[src/rtl/static_bridge.sv]
// static_bridge: turns the scan-latched static command into a single access
// on the SIMD engine memory port, and returns read data and a completion level.
// Optional feature macro: STATIC_BRIDGE_TIMEOUT_EN adds a watchdog that ends a
// stalled access after TIMEOUT_CYCLES cycles, reporting 16'hDEAD for reads.
module static_bridge #(
    parameter int SYNC_STAGES    = 2,
    parameter int ADDR_W         = 11,
    parameter int TIMEOUT_CYCLES = 255
) (
    input  logic              clk,
    input  logic              rst,
    input  logic              static_wen,
    input  logic              static_ren,
    input  logic [15:0]       static_addr,
    input  logic [15:0]       static_wdata,
    output logic [15:0]       static_rdata,
    output logic              static_ready,
    output logic              mem_req,
    output logic              mem_we,
    output logic              mem_isel,
    output logic [3:0]        mem_lane,
    output logic [ADDR_W-1:0] mem_addr,
    output logic [15:0]       mem_wdata,
    input  logic              mem_gnt,
    input  logic              mem_rvalid,
    input  logic [15:0]       mem_rdata
);

    typedef enum logic [1:0] {IDLE, REQ, RWAIT} state_t;

    state_t state, state_nx;

    logic [SYNC_STAGES-1:0] wen_sync, ren_sync;
    logic wen_prev, ren_prev;
    logic start_w, start_r, start;
    logic timeout;

    logic              mem_req_nx, mem_we_nx, mem_isel_nx, ready_nx;
    logic [3:0]        mem_lane_nx;
    logic [ADDR_W-1:0] mem_addr_nx;
    logic [15:0]       mem_wdata_nx, rdata_nx;

    // Strobe synchronisers plus previous-value flops for rising-edge detection
    always_ff @(posedge clk or posedge rst) begin
        if (rst) begin
            wen_sync <= '0;
            ren_sync <= '0;
            wen_prev <= 1'b0;
            ren_prev <= 1'b0;
        end else begin
            wen_sync <= {wen_sync[SYNC_STAGES-2:0], static_wen};
            ren_sync <= {ren_sync[SYNC_STAGES-2:0], static_ren};
            wen_prev <= wen_sync[SYNC_STAGES-1];
            ren_prev <= ren_sync[SYNC_STAGES-1];
        end
    end

    // A write edge takes precedence; a coincident read edge simply folds into it
    assign start_w = wen_sync[SYNC_STAGES-1] & ~wen_prev;
    assign start_r = ren_sync[SYNC_STAGES-1] & ~ren_prev;
    assign start   = start_w | start_r;

`ifdef STATIC_BRIDGE_TIMEOUT_EN
    localparam int WD_W = ($clog2(TIMEOUT_CYCLES + 1) > 8) ? $clog2(TIMEOUT_CYCLES + 1) : 8;
    logic [WD_W-1:0] wdog;
    logic            busy;

    assign busy    = (state == REQ) || (state == RWAIT);
    assign timeout = busy && (wdog == WD_W'(TIMEOUT_CYCLES - 1));

    // Watchdog restarts on every entry into a busy state, counts while busy
    always_ff @(posedge clk or posedge rst) begin
        if (rst)
            wdog <= '0;
        else if (state_nx != state && (state_nx == REQ || state_nx == RWAIT))
            wdog <= '0;
        else if (busy)
            wdog <= wdog + 1'b1;
    end
`else
    assign timeout = 1'b0;
`endif

    // State and registered outputs; reset abandons any in-flight access
    always_ff @(posedge clk or posedge rst) begin
        if (rst) begin
            state        <= IDLE;
            mem_req      <= 1'b0;
            mem_we       <= 1'b0;
            mem_isel     <= 1'b0;
            mem_lane     <= '0;
            mem_addr     <= '0;
            mem_wdata    <= '0;
            static_rdata <= '0;
            static_ready <= 1'b0;
        end else begin
            state        <= state_nx;
            mem_req      <= mem_req_nx;
            mem_we       <= mem_we_nx;
            mem_isel     <= mem_isel_nx;
            mem_lane     <= mem_lane_nx;
            mem_addr     <= mem_addr_nx;
            mem_wdata    <= mem_wdata_nx;
            static_rdata <= rdata_nx;
            static_ready <= ready_nx;
        end
    end

    // Next-state and output values; starts outside IDLE are dropped
    always_comb begin
        state_nx     = state;
        mem_req_nx   = mem_req;
        mem_we_nx    = mem_we;
        mem_isel_nx  = mem_isel;
        mem_lane_nx  = mem_lane;
        mem_addr_nx  = mem_addr;
        mem_wdata_nx = mem_wdata;
        rdata_nx     = static_rdata;
        ready_nx     = static_ready;
        case (state)
            IDLE: begin
                if (start) begin
                    mem_req_nx   = 1'b1;
                    mem_we_nx    = start_w;
                    mem_isel_nx  = static_addr[0];
                    mem_lane_nx  = static_addr[4:1];
                    mem_addr_nx  = static_addr[5 +: ADDR_W];
                    mem_wdata_nx = static_wdata;
                    ready_nx     = 1'b0;
                    state_nx     = REQ;
                end
            end
            REQ: begin
                if (mem_gnt) begin
                    mem_req_nx = 1'b0;
                    if (mem_we) begin
                        ready_nx = 1'b1;
                        state_nx = IDLE;
                    end else begin
                        state_nx = RWAIT;
                    end
                end else if (timeout) begin
                    mem_req_nx = 1'b0;
                    if (!mem_we) rdata_nx = 16'hDEAD;
                    ready_nx   = 1'b1;
                    state_nx   = IDLE;
                end
            end
            RWAIT: begin
                if (mem_rvalid) begin
                    rdata_nx = mem_rdata;
                    ready_nx = 1'b1;
                    state_nx = IDLE;
                end else if (timeout) begin
                    rdata_nx = 16'hDEAD;
                    ready_nx = 1'b1;
                    state_nx = IDLE;
                end
            end
            default: state_nx = IDLE;
        endcase
    end

endmodule

[config.mk]
export PLATFORM = asap7
export DESIGN_NAME = static_bridge
export DESIGN_NICKNAME = d
export VERILOG_FILES = /design/src/rtl/static_bridge.sv
export SDC_FILE = /design/constraint.sdc
export NUM_CORES = 1
export LEC_CHECK = 0
export ABC_AREA = 0
export BUFFER_PORTS_ARGS = -buffer_cell BUFx2_ASAP7_75t_R
export CORE_MARGIN = 0.5
export CORE_UTILIZATION = 51
export CORNER = BC
export CTS_CLUSTER_DIAMETER = 15
export DETAILED_ROUTE_END_ITERATION = 8
export PLACE_DENSITY = 0.86
export SETUP_SLACK_MARGIN = 15.0
export SYNTH_ARGS = -nofsm -noshare
export SYNTH_HDL_FRONTEND = slang
export SYNTH_SLANG_ARGS = --single-unit
[constraint.sdc]
# times in ps, capacitances in fF
create_clock -name clk -period 220 [get_ports clk]
set_clock_uncertainty 10 [all_clocks]
set_input_delay 33 -clock clk [delete_from_list [all_inputs] [get_ports clk]]
set_output_delay 33 -clock clk [all_outputs]
set_load 5 [all_outputs]
==> After elaboration in Yosys (flattened, before gate mapping) <==
Cells that the tools add are included.
{ "word_totals": {"regBits": 59, "output_inout_bits": 51, "in_bits": 54} }
{ "classes": {"eq_ne": 6, "n_reduce_logical": 8, "bitwise_logic": 5, "n_mux": 14} }
{ "ops": {"columns": ["op", "n"], "rows": [
  ["16-bit two-way mux", 1],
  ["2-bit two-way mux", 4],
  ["2-bit inequality test, second input constant", 4],
  ["1-bit two-way mux", 6],
  ["2-bit one-hot mux with 3 select lines", 1],
  ["3-bit AND reduction", 2],
  ["5-bit AND reduction", 1],
  ["2-bit AND reduction", 2],
  ["1-bit one-hot mux with 3 select lines", 1],
  ["3-bit nonzero test", 1],
  ["1-bit AND", 2],
  ["2-bit by 1-bit == test with 1-bit output, second input constant", 1],
  ["2-bit == test, second input constant", 1],
  ["2-bit zero test", 1],
  ["1-bit NOT", 2],
  ["1-bit one-hot mux with 2 select lines", 1],
  ["2-bit nonzero test", 1],
  ["1-bit OR", 1]
]} }

==> Longest topological paths before layout <==
Gate-level depths: netlist of the first run.
{ "depth": {"depth_word": 5, "mapped_depth": 6, "mapped_depth_nobuf": 4} }

==> Worst setup path before layout of the first run <==
OpenSTA, ideal clock, no wires.
{ "synth_path": {"path_kind": "flip-flop to flip-flop", "startpoint": "register state[0]", "endpoint": "register static_rdata[10]", "setup_slack_ps": 54.4, "stages_incl_launch_ff": 6, "arrival_ps": 140.9, "cell_sequence": "DFFASRHQNx1 INVx2 OR3x2 BUFx6f NAND2x1 OA21x2"} }
{ "synth_between": {"elab_chain_cells": 2} }
{ "synth_lines": {"columns": ["element", "line", "source"], "rows": [
  ["start, declared", "31", "state_t state, state_nx;"],
  ["start signal, assigned", "97", "state <= state_nx;"],
  ["2-bit == test", "120", "case (state)"],
  ["2-bit AND reduction (no line)", null, null],
  ["end signal, assigned", "104", "static_rdata <= rdata_nx;"],
  ["end, declared", "16", "output logic [15:0] static_rdata,"]
]} }
Every way passes these cells.
A chain may end at the register's enable or synchronous reset.

==> Worst setup path in the final report of the first run <==
{ "layout_path": {"startpoint": "register state[0]", "endpoint": "register static_rdata[7]"} }
The elaborated chain is that of the path after synthesis.

==> results of run 1 <==
## through the flow
step | util (%) | setup slack [ps] | cell area [µm²] | cells | hold slack (ps)
3_5_place_dp | 68.2 | 33.0 | 48.4 | 459 | 21.4
2_1_floorplan | - | 54.4 | 39.8 | 300 | 13.0
6_report | 77.7 | 26.5 | 55.1 | 543 | 2.05
5_1_grt | 77.7 | 22.5 | 55.1 | 543 | -0.203
3_3_place_gp | 68.2 | 35.5 | 48.4 | 459 | 20.9
4_1_cts | 76.4 | 28.7 | 54.2 | 530 | 0.776
## routing by layer
layer	wire length (µm)	up-vias	GRT usage (%)
M7	0	-	0
M5	59	0	5.08
M2	241	1588	21.3
M6	0	0	0
M4	67	87	2.62
M3	411	224	24.0
M1	-	1165	-
## power by group
part / leakage, µW / total, µW / switching [µW] / internal, µW
registers: 0.00721 / 758 / 87.9 / 670
clock network: 0.00145 / 335 / 148 / 186
logic: 0.0168 / 1160 / 646 / 516
## cell families (layout without fill, tap and decap cells)
| family | Yosys count | count (layout) | share of synthesized area, % |
|---|---|---|---|
| other | 1 | 59 | 0.117 |
| flip-flops | 59 | 59 | 60.0 |
| buffers and inverters | 72 | 253 | 11.0 |
| AND/OR/NAND/NOR | 22 | 22 | 5.36 |
| AO/OA/AOI/OAI | 88 | 88 | 23.5 |
## timing repair
item / CTS / global route
hold buffers: 55 / 13
resized for setup: 0 / 0
endpoints found under the hold margin: 51 / 13
## final cells by class
cell class | count | share of cell area [%]
multi-input cells | 110 | 19.5
well taps | 62 | 3.28
clock buffers | 14 | 3.01
tie cells | 59 | 4.68
inverters | 59 | 4.81
repair buffers | 178 | 23.9
clock inverters | 2 | 0.264
flip-flops and latches | 59 | 40.6
## Yosys cell counts (all sizes together)
cell type  instances  area, µm²
AND3               1     0.0875
OR3                1      0.102
AO22               1      0.146
BUF               13       1.44
AO222              1      0.175
AO32               2      0.233
OA211              1      0.117
INV               59       2.65
AO21              33       2.89
AOI21              1      0.117
TIEHI              1     0.0437
OA21              48       4.90
NAND2             19       1.72
DFFASRHQN         59       22.4
AOI211             1      0.175
AND2               1     0.0875
## flip-flops by register name (all words and copies together) (netlist names)
signal        cells
mem_wdata        16
static_rdata     16
mem_addr         11
mem_lane          4
ren_sync          2
state             2
wen_sync          2
mem_isel          1
mem_req           1
mem_we            1
ren_prev          1
static_ready      1
wen_prev          1
## worst max-delay path by stage
stage	start	to	slack, ps	depth (start not counted)
detailed placement	state[0]	static_rdata[4]	33	5
CTS	state[0]	static_rdata[7]	29	5
global route	state[0]	static_rdata[7]	22	5
finish	state[0]	static_rdata[7]	26	5
global placement	state[0]	static_rdata[5]	36	5
floorplan	state[0]	static_rdata[10]	54	5
## critical path, delay by kind of cell, from the launching register on
| kind | cells | cell delay (ps) |
|---|---|---|
| and+or+nand+nor | 2 | 54 |
| buffers and inverters | 2 | 40 |
| DFF | 1 | 56 |
| AOI/OAI and AO/OA | 1 | 17 |
==> metrics.txt, run 1 <==
critical path, cell by cell=INVx2 -> OR3x2 -> BUFx6f -> NAND2x1 -> OA21x2; # clock sinks=59; Hold EP=state[1]; Design Power=2250 µW; first-pass GRT wire length=about 1.2 mm; #FFs+latches synth=59; Worst-Margin Slew=between 90 and 100 ps; Layout Area Growth over Synthesis=48.0%; htree depth=3; min Tclk post-route=roughly 190 ps; HPWL after detailed placement=506 µm; endpoints failing setup=0; # DRC=0; I/O Pins=105; type of the worst setup path=reg -> reg; Req. time, crit path=240 ps; Synth Warn #=1; Routed Antenna Nets=0; Peak VDD IR=roughly 10000 µV; Clock Pin Slew Worst Setup and Hold Paths=around 21 ps; diode count=0; largest net degree at the start of global routing=36; register area=between 20 and 25 µm²; area of the multi-input gates=~11 µm²; Avg WL per Cell=around 1.4 µm; Hold/Removal Path Class=in -> reg; setup TNS=0 ps; sequential area share after synthesis=around three fifths; row cnt=31; Critical-path top delay cell=DFFASRHQNx1; FF-to-FF End=static_rdata[7]; Final Cycle Share=roughly 88%; startpoint types=register; Final Hold Fails=0; Syn Std Cell Area=37.3 µm²; Syn Inst Count=242; MaxCap Viol Count=0; worst path arrival time=approximately 210 ps; Post-CTS Setup Inserts=0; IO buf count=around 100; Die Ht=roughly 9.5 µm; Synth cell types=21; Initial Utilization=between 50% and 60%; FILL cells=340; PwrDens=between 40000 and 50000 nW/µm²; Vias=about 3100; worst reg2reg path depth=5; All-Layer GR Usage=between 10% and 20%; Routed WL=roughly 780 µm; reg-to-reg critical path startpoint=state[0]; RSZ-0062 raised after global routing=false; commonest non-fill, non-tap cell in the layout=BUFx2; nature of the critical path endpoint=register; Slew HR=a little over two thirds; Crit Path Max Fanout=14; clk buf depth=2; Num CTS Buffers=9; Die Area=around 90 µm²; WHS Path Cells=3; DR pass1 iterations=3; vias in the first global route=slightly below 3000; Mean Syn Cell Area=roughly 0.15 µm²; fin nets=530; worst stage delay on the critical path=56 ps; DR vias/cell=between 5 and 6; commonest non-fill, non-tap cells in the layout=BUFx2 (182), DFFASRHQNx1 (59), TIEHIx1 (59), INVx1 (56), OA21x2 (48); share of layout cells above drive strength 1=between 50% and 60%; flop-to-flop setup slack=roughly 26 ps; CTS root buf=BUFx2; DIE WIDTH=9.55 µm; grt total ovfl=0; FMAX=just over 5000 MHz; DR iter-0 viols=35; RD Place Congestion=approximately 0.55; CTS tree=built; Worst-Skew Late Latency=between 40 and 50 ps; min-delay src=mem_rvalid; Leakage Power=roughly 0.025 µW; status=finished, final reports clean; core area=a little over 70 µm²; max-slew violations=0
No activity file was read; power rests on OpenSTA's default activity.
==> inputs of run 2 (changes only) <==
BUFFER_PORTS_ARGS = -buffer_cell BUFx3_ASAP7_75t_R   (was -buffer_cell BUFx2_ASAP7_75t_R)
==> run 2 against run 1 <==
  * Sequential power about the same
  * Setup slack got worse by 0.64 ps
  * Fmax shrank 0.33%
  * Clock power is 8.1% lower
  * Global-route usage decreased by 0.12 points
  * Power up 2.1%
  * Critical path depth did not move
  * Final area rose by 1.6%
==> metrics.txt, run 2 (same netlist as run 1, synthesis figures left out) <==
status=finished, final reports clean; DR vias/cell=5.56 (-1.4%); M4 wire len=69 µm (+3.0%); Routed WL=750 µm (-3.7%); combinational share of power=53.7% (+2.1 points); Die Ht=9.55 µm (unchanged); Worst-Margin Slew=147 ps (+52.7 ps); share of layout cells above drive strength 1=51.6% (-0.60 points); max-slew violations=0 (unchanged); I/O Pins=105 (unchanged); min-delay src=static_addr[0]; Worst-Skew Late Latency=42 ps (-2 ps); Post-CTS Setup Inserts=0 (unchanged); RD Place Congestion=0.553 (+0.99%); Top Registers=mem_wdata: 16 flops, static_rdata: 16 flops, mem_addr: 11 flops; Req. time, crit path=238 ps (-2 ps); switching share of power=38.0% (-1.1 points); CTS tree=built; worst path arrival time=212 ps (about the same); clk buf depth=2 (unchanged); Slew HR=54.1% (-16 points); Design Power=2300 µW (+2.1%); area of the multi-input gates=10.7 µm² (unchanged); type of the worst setup path=reg -> reg; endpoints failing setup=0 (unchanged); worst slack, placed=31.9 ps (-1.19 ps); vias in the first global route=2977 (+1.3%); core area=71.0 µm² (unchanged); power share of the sequential group=32.9% (-0.7 points); Avg WL per Cell=1.40 µm (-2.6%); Vias=2988 (-2.5%); DR iter-0 viols=86 (+150%); largest net degree at the start of global routing=60 (+67%); placed insts=458 (-0.22%); startpoint types=register; commonest non-fill, non-tap cell in the layout=BUFx3; Peak VDD IR=8570 µV (-17%); internal power=1430 µW (+4.0%); IO buf count=104 (unchanged); DIE WIDTH=9.55 µm (unchanged); DR pass1 iterations=2 (-1); fin nets=524 (-1.1%); fin cells=537 (-1.1%); grt total ovfl=0 (unchanged); Crit Path Max Fanout=14 (unchanged); FILL cells=325 (-4.4%); Initial Utilization=52.5% (unchanged); FMAX=5150 MHz (-0.33%); # clock sinks=59 (unchanged); register area=22.4 µm² (unchanged); nature of the critical path endpoint=register; setup TNS=0 ps (unchanged); htree depth=3 (unchanged); diode count=0 (unchanged); PwrDens=41100 nW/µm² (+0.49%); Die Area=91.1 µm² (unchanged); Clock Pin Slew Worst Setup and Hold Paths=21 ps (about the same); Critical Path Start=state[0]; HPWL after detailed placement=504 µm (-0.38%); Layout Area Growth over Synthesis=50.4%; M2 wire length=228 µm (-5.4%); All-Layer GR Usage=10.7% (-0.12 points); Routed Antenna Nets=0 (unchanged); # DRC=0 (unchanged); first-pass GRT wire length=1.21 mm (-1.5%); commonest non-fill, non-tap cells in the layout=BUFx3 (108), BUFx2 (75), DFFASRHQNx1 (59), TIEHIx1 (59), INVx1 (56); CTS root buf=BUFx2; RSZ-0062 raised after global routing=false; Final Hold Fails=0 (unchanged); Net Sw Power=875 µW (-0.87%); Clock power frac=13.4% (-1.4 points); Hold/Removal Path Class=in -> reg; MaxCap Viol Count=0 (unchanged); reg-to-reg critical path startpoint=state[0]; Final Cycle Share=88.3% (+0.29 points); worst setup margin=25.8 ps (-0.638 ps); DR WL M3=381 µm (-7.3%); row cnt=31 (unchanged); Num CTS Buffers=9 (unchanged); min Tclk post-route=194 ps (+0.638 ps); Leakage Power=0.0274 µW (+7.4%)
==> run 2: changes by cell type in the layout (fill, tap and decap cells not counted) <==
| cell | change |
|---|---|
| INVx3 | -2 |
| BUFx8 | +2 |
| BUFx3 | +104 |
| BUFx6f | -1 |
| BUFx2 | -107 |
| BUFx12 | -2 |
==> run 2: cell type report <==
| class | instances | area share [%] |
|---|---|---|
| clock buffer | 16 | 3.02 |
| inverter | 59 | 4.74 |
| multi-input combinational | 110 | 19.2 |
| sequential | 59 | 39.9 |
| tap | 62 | 3.23 |
| tie | 59 | 4.61 |
| timing repair buffer | 172 | 25.3 |
==> run 2: power by group through the flow <==
stage          clock network, µW  logic [µW]  registers [µW]
5_1_grt                      324        1280             767
3_5_place_dp                   0        1210             771
4_1_cts                      310        1230             758
2_1_floorplan                  0         899             762
6_report                     308        1240             758
3_3_place_gp                   0        1200             768
==> run 2: critical path: stages (launching register included) <==
cell and delay (ps):
DFFASRHQNx1 56, INVx2 15, OR3x2 43, BUFx6f 26, NAND2x1 10, OA21x2 17
==> run 2: final timing paths <==
check | endpoint | slack [ps] | depth (start not counted)
max in group asynchronous | mem_wdata[5] | 146 | 3
min | mem_isel | 3 | 3
max reg2reg | static_rdata[4] | 26 | 5
min reg2reg | wen_sync[1] | 21 | 1
max | static_rdata[4] | 26 | 5
min in group asynchronous | static_rdata[5] | 10 | 3
==> run 2: routing by layer <==
metal / share of wire (%) / global-route usage (%)
M7: 0 / 0
M5: 9.5 / 6.18
M2: 30 / 21.0
M4: 9.2 / 2.71
M3: 51 / 22.9
M6: 0 / 0
==> run 2: timing repair <==
item                      4_1_cts  5_1_grt
hold endpoints to repair       50        9
hold buffers                   54        9
gates resized for setup         0        0
==> run 2: per-stage QoR <==
stage	util [%]	hold WS, ps	area, µm²
after floorplan	-	13.0	39.8
after detailed placement	70.1	21.5	49.7
after global routing	79.0	0.0697	56.0
after CTS	78.0	0.0646	55.4
after global placement	70.1	20.9	49.7
final	79.0	3.10	56.0
==> inputs of run 3 (changes only) <==
CORE_MARGIN = 1   (was 0.5)
==> run 3 against run 2 <==
  * First-iteration DRC count decreased by 3.5%
  * Register-to-register slack better by 7 ps
  * Die area rose by 22%
  * Sequential cell count unchanged
  * Via count increased by 7.5%
  * Global-route usage fell by 1.5 points
  * Clock power increased by 4%
  * Final area rose by 4.4%
  * Clock-buffer cell count unchanged
  * Largest cell class unchanged
  * Critical path depth unchanged
==> metrics.txt, run 3 (same netlist as run 1, synthesis figures left out) <==
status=finished, final reports clean; Vias=3213 (+7.5%); All-Layer GR Usage=9.26% (-1.5 points); critical path, cell by cell=INVx2 -> OR3x2 -> BUFx6f -> NAND2x1 -> OA21x2; htree depth=3 (unchanged); first-pass GRT wire length=1.31 mm (+7.8%); internal power=1440 µW (+0.87%); switching share of power=38.2% (+0.26 points); PwrDens=39900 nW/µm² (-2.9%); diode count=0 (unchanged); setup TNS=0 ps (unchanged); Routed Antenna Nets=0 (unchanged); min Tclk post-route=187 ps (-7.25 ps); worst path arrival time=209 ps (-4 ps); Clock Pin Slew Worst Setup and Hold Paths=21 ps (about the same); Clock power frac=13.7% (+0.3 points); vias in the first global route=2999 (+0.74%); Critical-path top delay cell=DFFASRHQNx1; Final Cycle Share=85.0% (-3.3 points); combinational share of power=53.9% (+0.2 points); fin nets=557 (+6.3%); startpoint types=register; FILL cells=295 (-9.2%); DR pass1 iterations=2 (unchanged); # clock sinks=59 (unchanged); power share of the sequential group=32.4% (-0.5 points); Leakage Power=0.0288 µW (+5.1%); RD Place Congestion=0.527 (-4.7%); share of layout cells above drive strength 1=54.7% (+3.1 points); hold_buf cts=55 (+1.9%); worst stage delay on the critical path=56 ps (about the same); Hold/Removal Path Class=in -> reg; Die Area=111 µm² (+22%); type of the worst setup path=reg -> reg; Top Registers=mem_wdata: 16 flops, static_rdata: 16 flops, mem_addr: 11 flops; clk buf depth=2 (unchanged); IO buf count=104 (unchanged); nature of the critical path endpoint=register; Net Sw Power=892 µW (+2.0%); row cnt=31 (unchanged); grt total ovfl=0 (unchanged); Layout Area Growth over Synthesis=57.0%; Worst-Skew Late Latency=44 ps (+2 ps); commonest non-fill, non-tap cells in the layout=BUFx3 (108), BUFx2 (107), DFFASRHQNx1 (59), TIEHIx1 (59), INVx1 (56); # DRC=0 (unchanged); CTS tree=built; Post-CTS Resized=0 (unchanged); Slew HR=70.5% (+16 points); M2 wire length=275 µm (+21%); Worst-Margin Slew=94.3 ps (-52.6 ps); Final Hold Fails=0 (unchanged); DIE WIDTH=10.5 µm (+10%); Post-Route Utilization=82.4% (+3.5 points); Avg WL per Cell=1.60 µm (+14%); Post-CTS Setup Inserts=0 (unchanged); max-slew violations=0 (unchanged); core area=71.0 µm² (unchanged); endpoints failing setup=0 (unchanged); commonest non-fill, non-tap cell in the layout=BUFx3; DR iter-0 viols=83 (-3.5%); RSZ-0062 raised after global routing=false; I/O Pins=105 (unchanged); Crit Path Max Fanout=32 (+18); Num CTS Buffers=9 (unchanged); CTS root buf=BUFx2; largest net degree at the start of global routing=43 (-28%); Peak VDD IR=9940 µV (+16%); MaxCap Viol Count=0 (unchanged); FMAX=5350 MHz (+3.9%); Initial Utilization=52.5% (unchanged); Die Ht=10.5 µm (+10%); WHS=3.34 ps (+0.246 ps); M4 wire len=88 µm (+28%); Req. time, crit path=242 ps (+4 ps); DR vias/cell=5.64 (+1.3%); Routed WL=911 µm (+21%); DR WL M3=479 µm (+26%); HPWL after detailed placement=555 µm (+10%)
## run 3: cell types whose count changed in the layout (fill, tap and decap cells not counted)
| cell | change |
|---|---|
| BUFx8 | +2 |
| BUFx2 | +32 |
| BUFx12 | -1 |
## run 3: worst max-delay path, delay by kind of cell (launching register included)
family	cells	cell delay, ps
compound gates	1	17
buf+inv	2	34
flops	1	56
simple gates	2	43
## run 3: final timing paths
kind	slack (ps)	from	depth (start not counted)	end
setup / recovery	33	state[0]	5	static_rdata[7]
hold / removal	3	static_addr[8]	3	mem_addr[3]
setup reg to reg	33	state[0]	5	static_rdata[7]
hold reg to reg	21	wen_sync[0]	1	wen_sync[1]
max in group asynchronous	156	rst	4	state[0]
min in group asynchronous	6	rst	4	mem_wdata[14]
## run 3: power groups by stage
stage | clock network (µW) | logic, µW | registers, µW
floorplan | 0 | 899 | 762
global placement | 0 | 1200 | 766
detailed placement | 0 | 1210 | 769
CTS | 318 | 1240 | 757
global route | 334 | 1300 | 766
finish | 319 | 1260 | 757
## run 3: final cells by class
type                       instances  area, µm²  area share [%]
sequential                        59       22.4            38.2
timing repair buffer             205       16.6            28.4
inverter                          59       2.65            4.54
clock buffer                      16       1.74            2.97
tie                               59       2.58            4.41
tap                               62       1.81            3.09
multi-input combinational        110       10.7            18.4
## run 3: routing by layer
metal / global-route usage, % / part of all wire (%) / up-vias
M7: 0 / 0 / -
M6: 0 / 0 / 0
M5: 5.93 / 7.5 / 0
M4: 3.29 / 9.7 / 81
M3: 18.8 / 53 / 238
M2: 17.7 / 30 / 1675
M1: - / - / 1219
## run 3: per-stage QoR
stage | setup WS, ps | area (µm²) | total power, µW | cells
floorplan | 54.4 | 39.8 | 1660 | 300
global placement | 45.1 | 49.7 | 1970 | 458
detailed placement | 40.3 | 49.7 | 1980 | 458
CTS | 38.4 | 55.5 | 2310 | 529
global route | 32.7 | 58.5 | 2400 | 570
finish | 33.1 | 58.5 | 2330 | 570
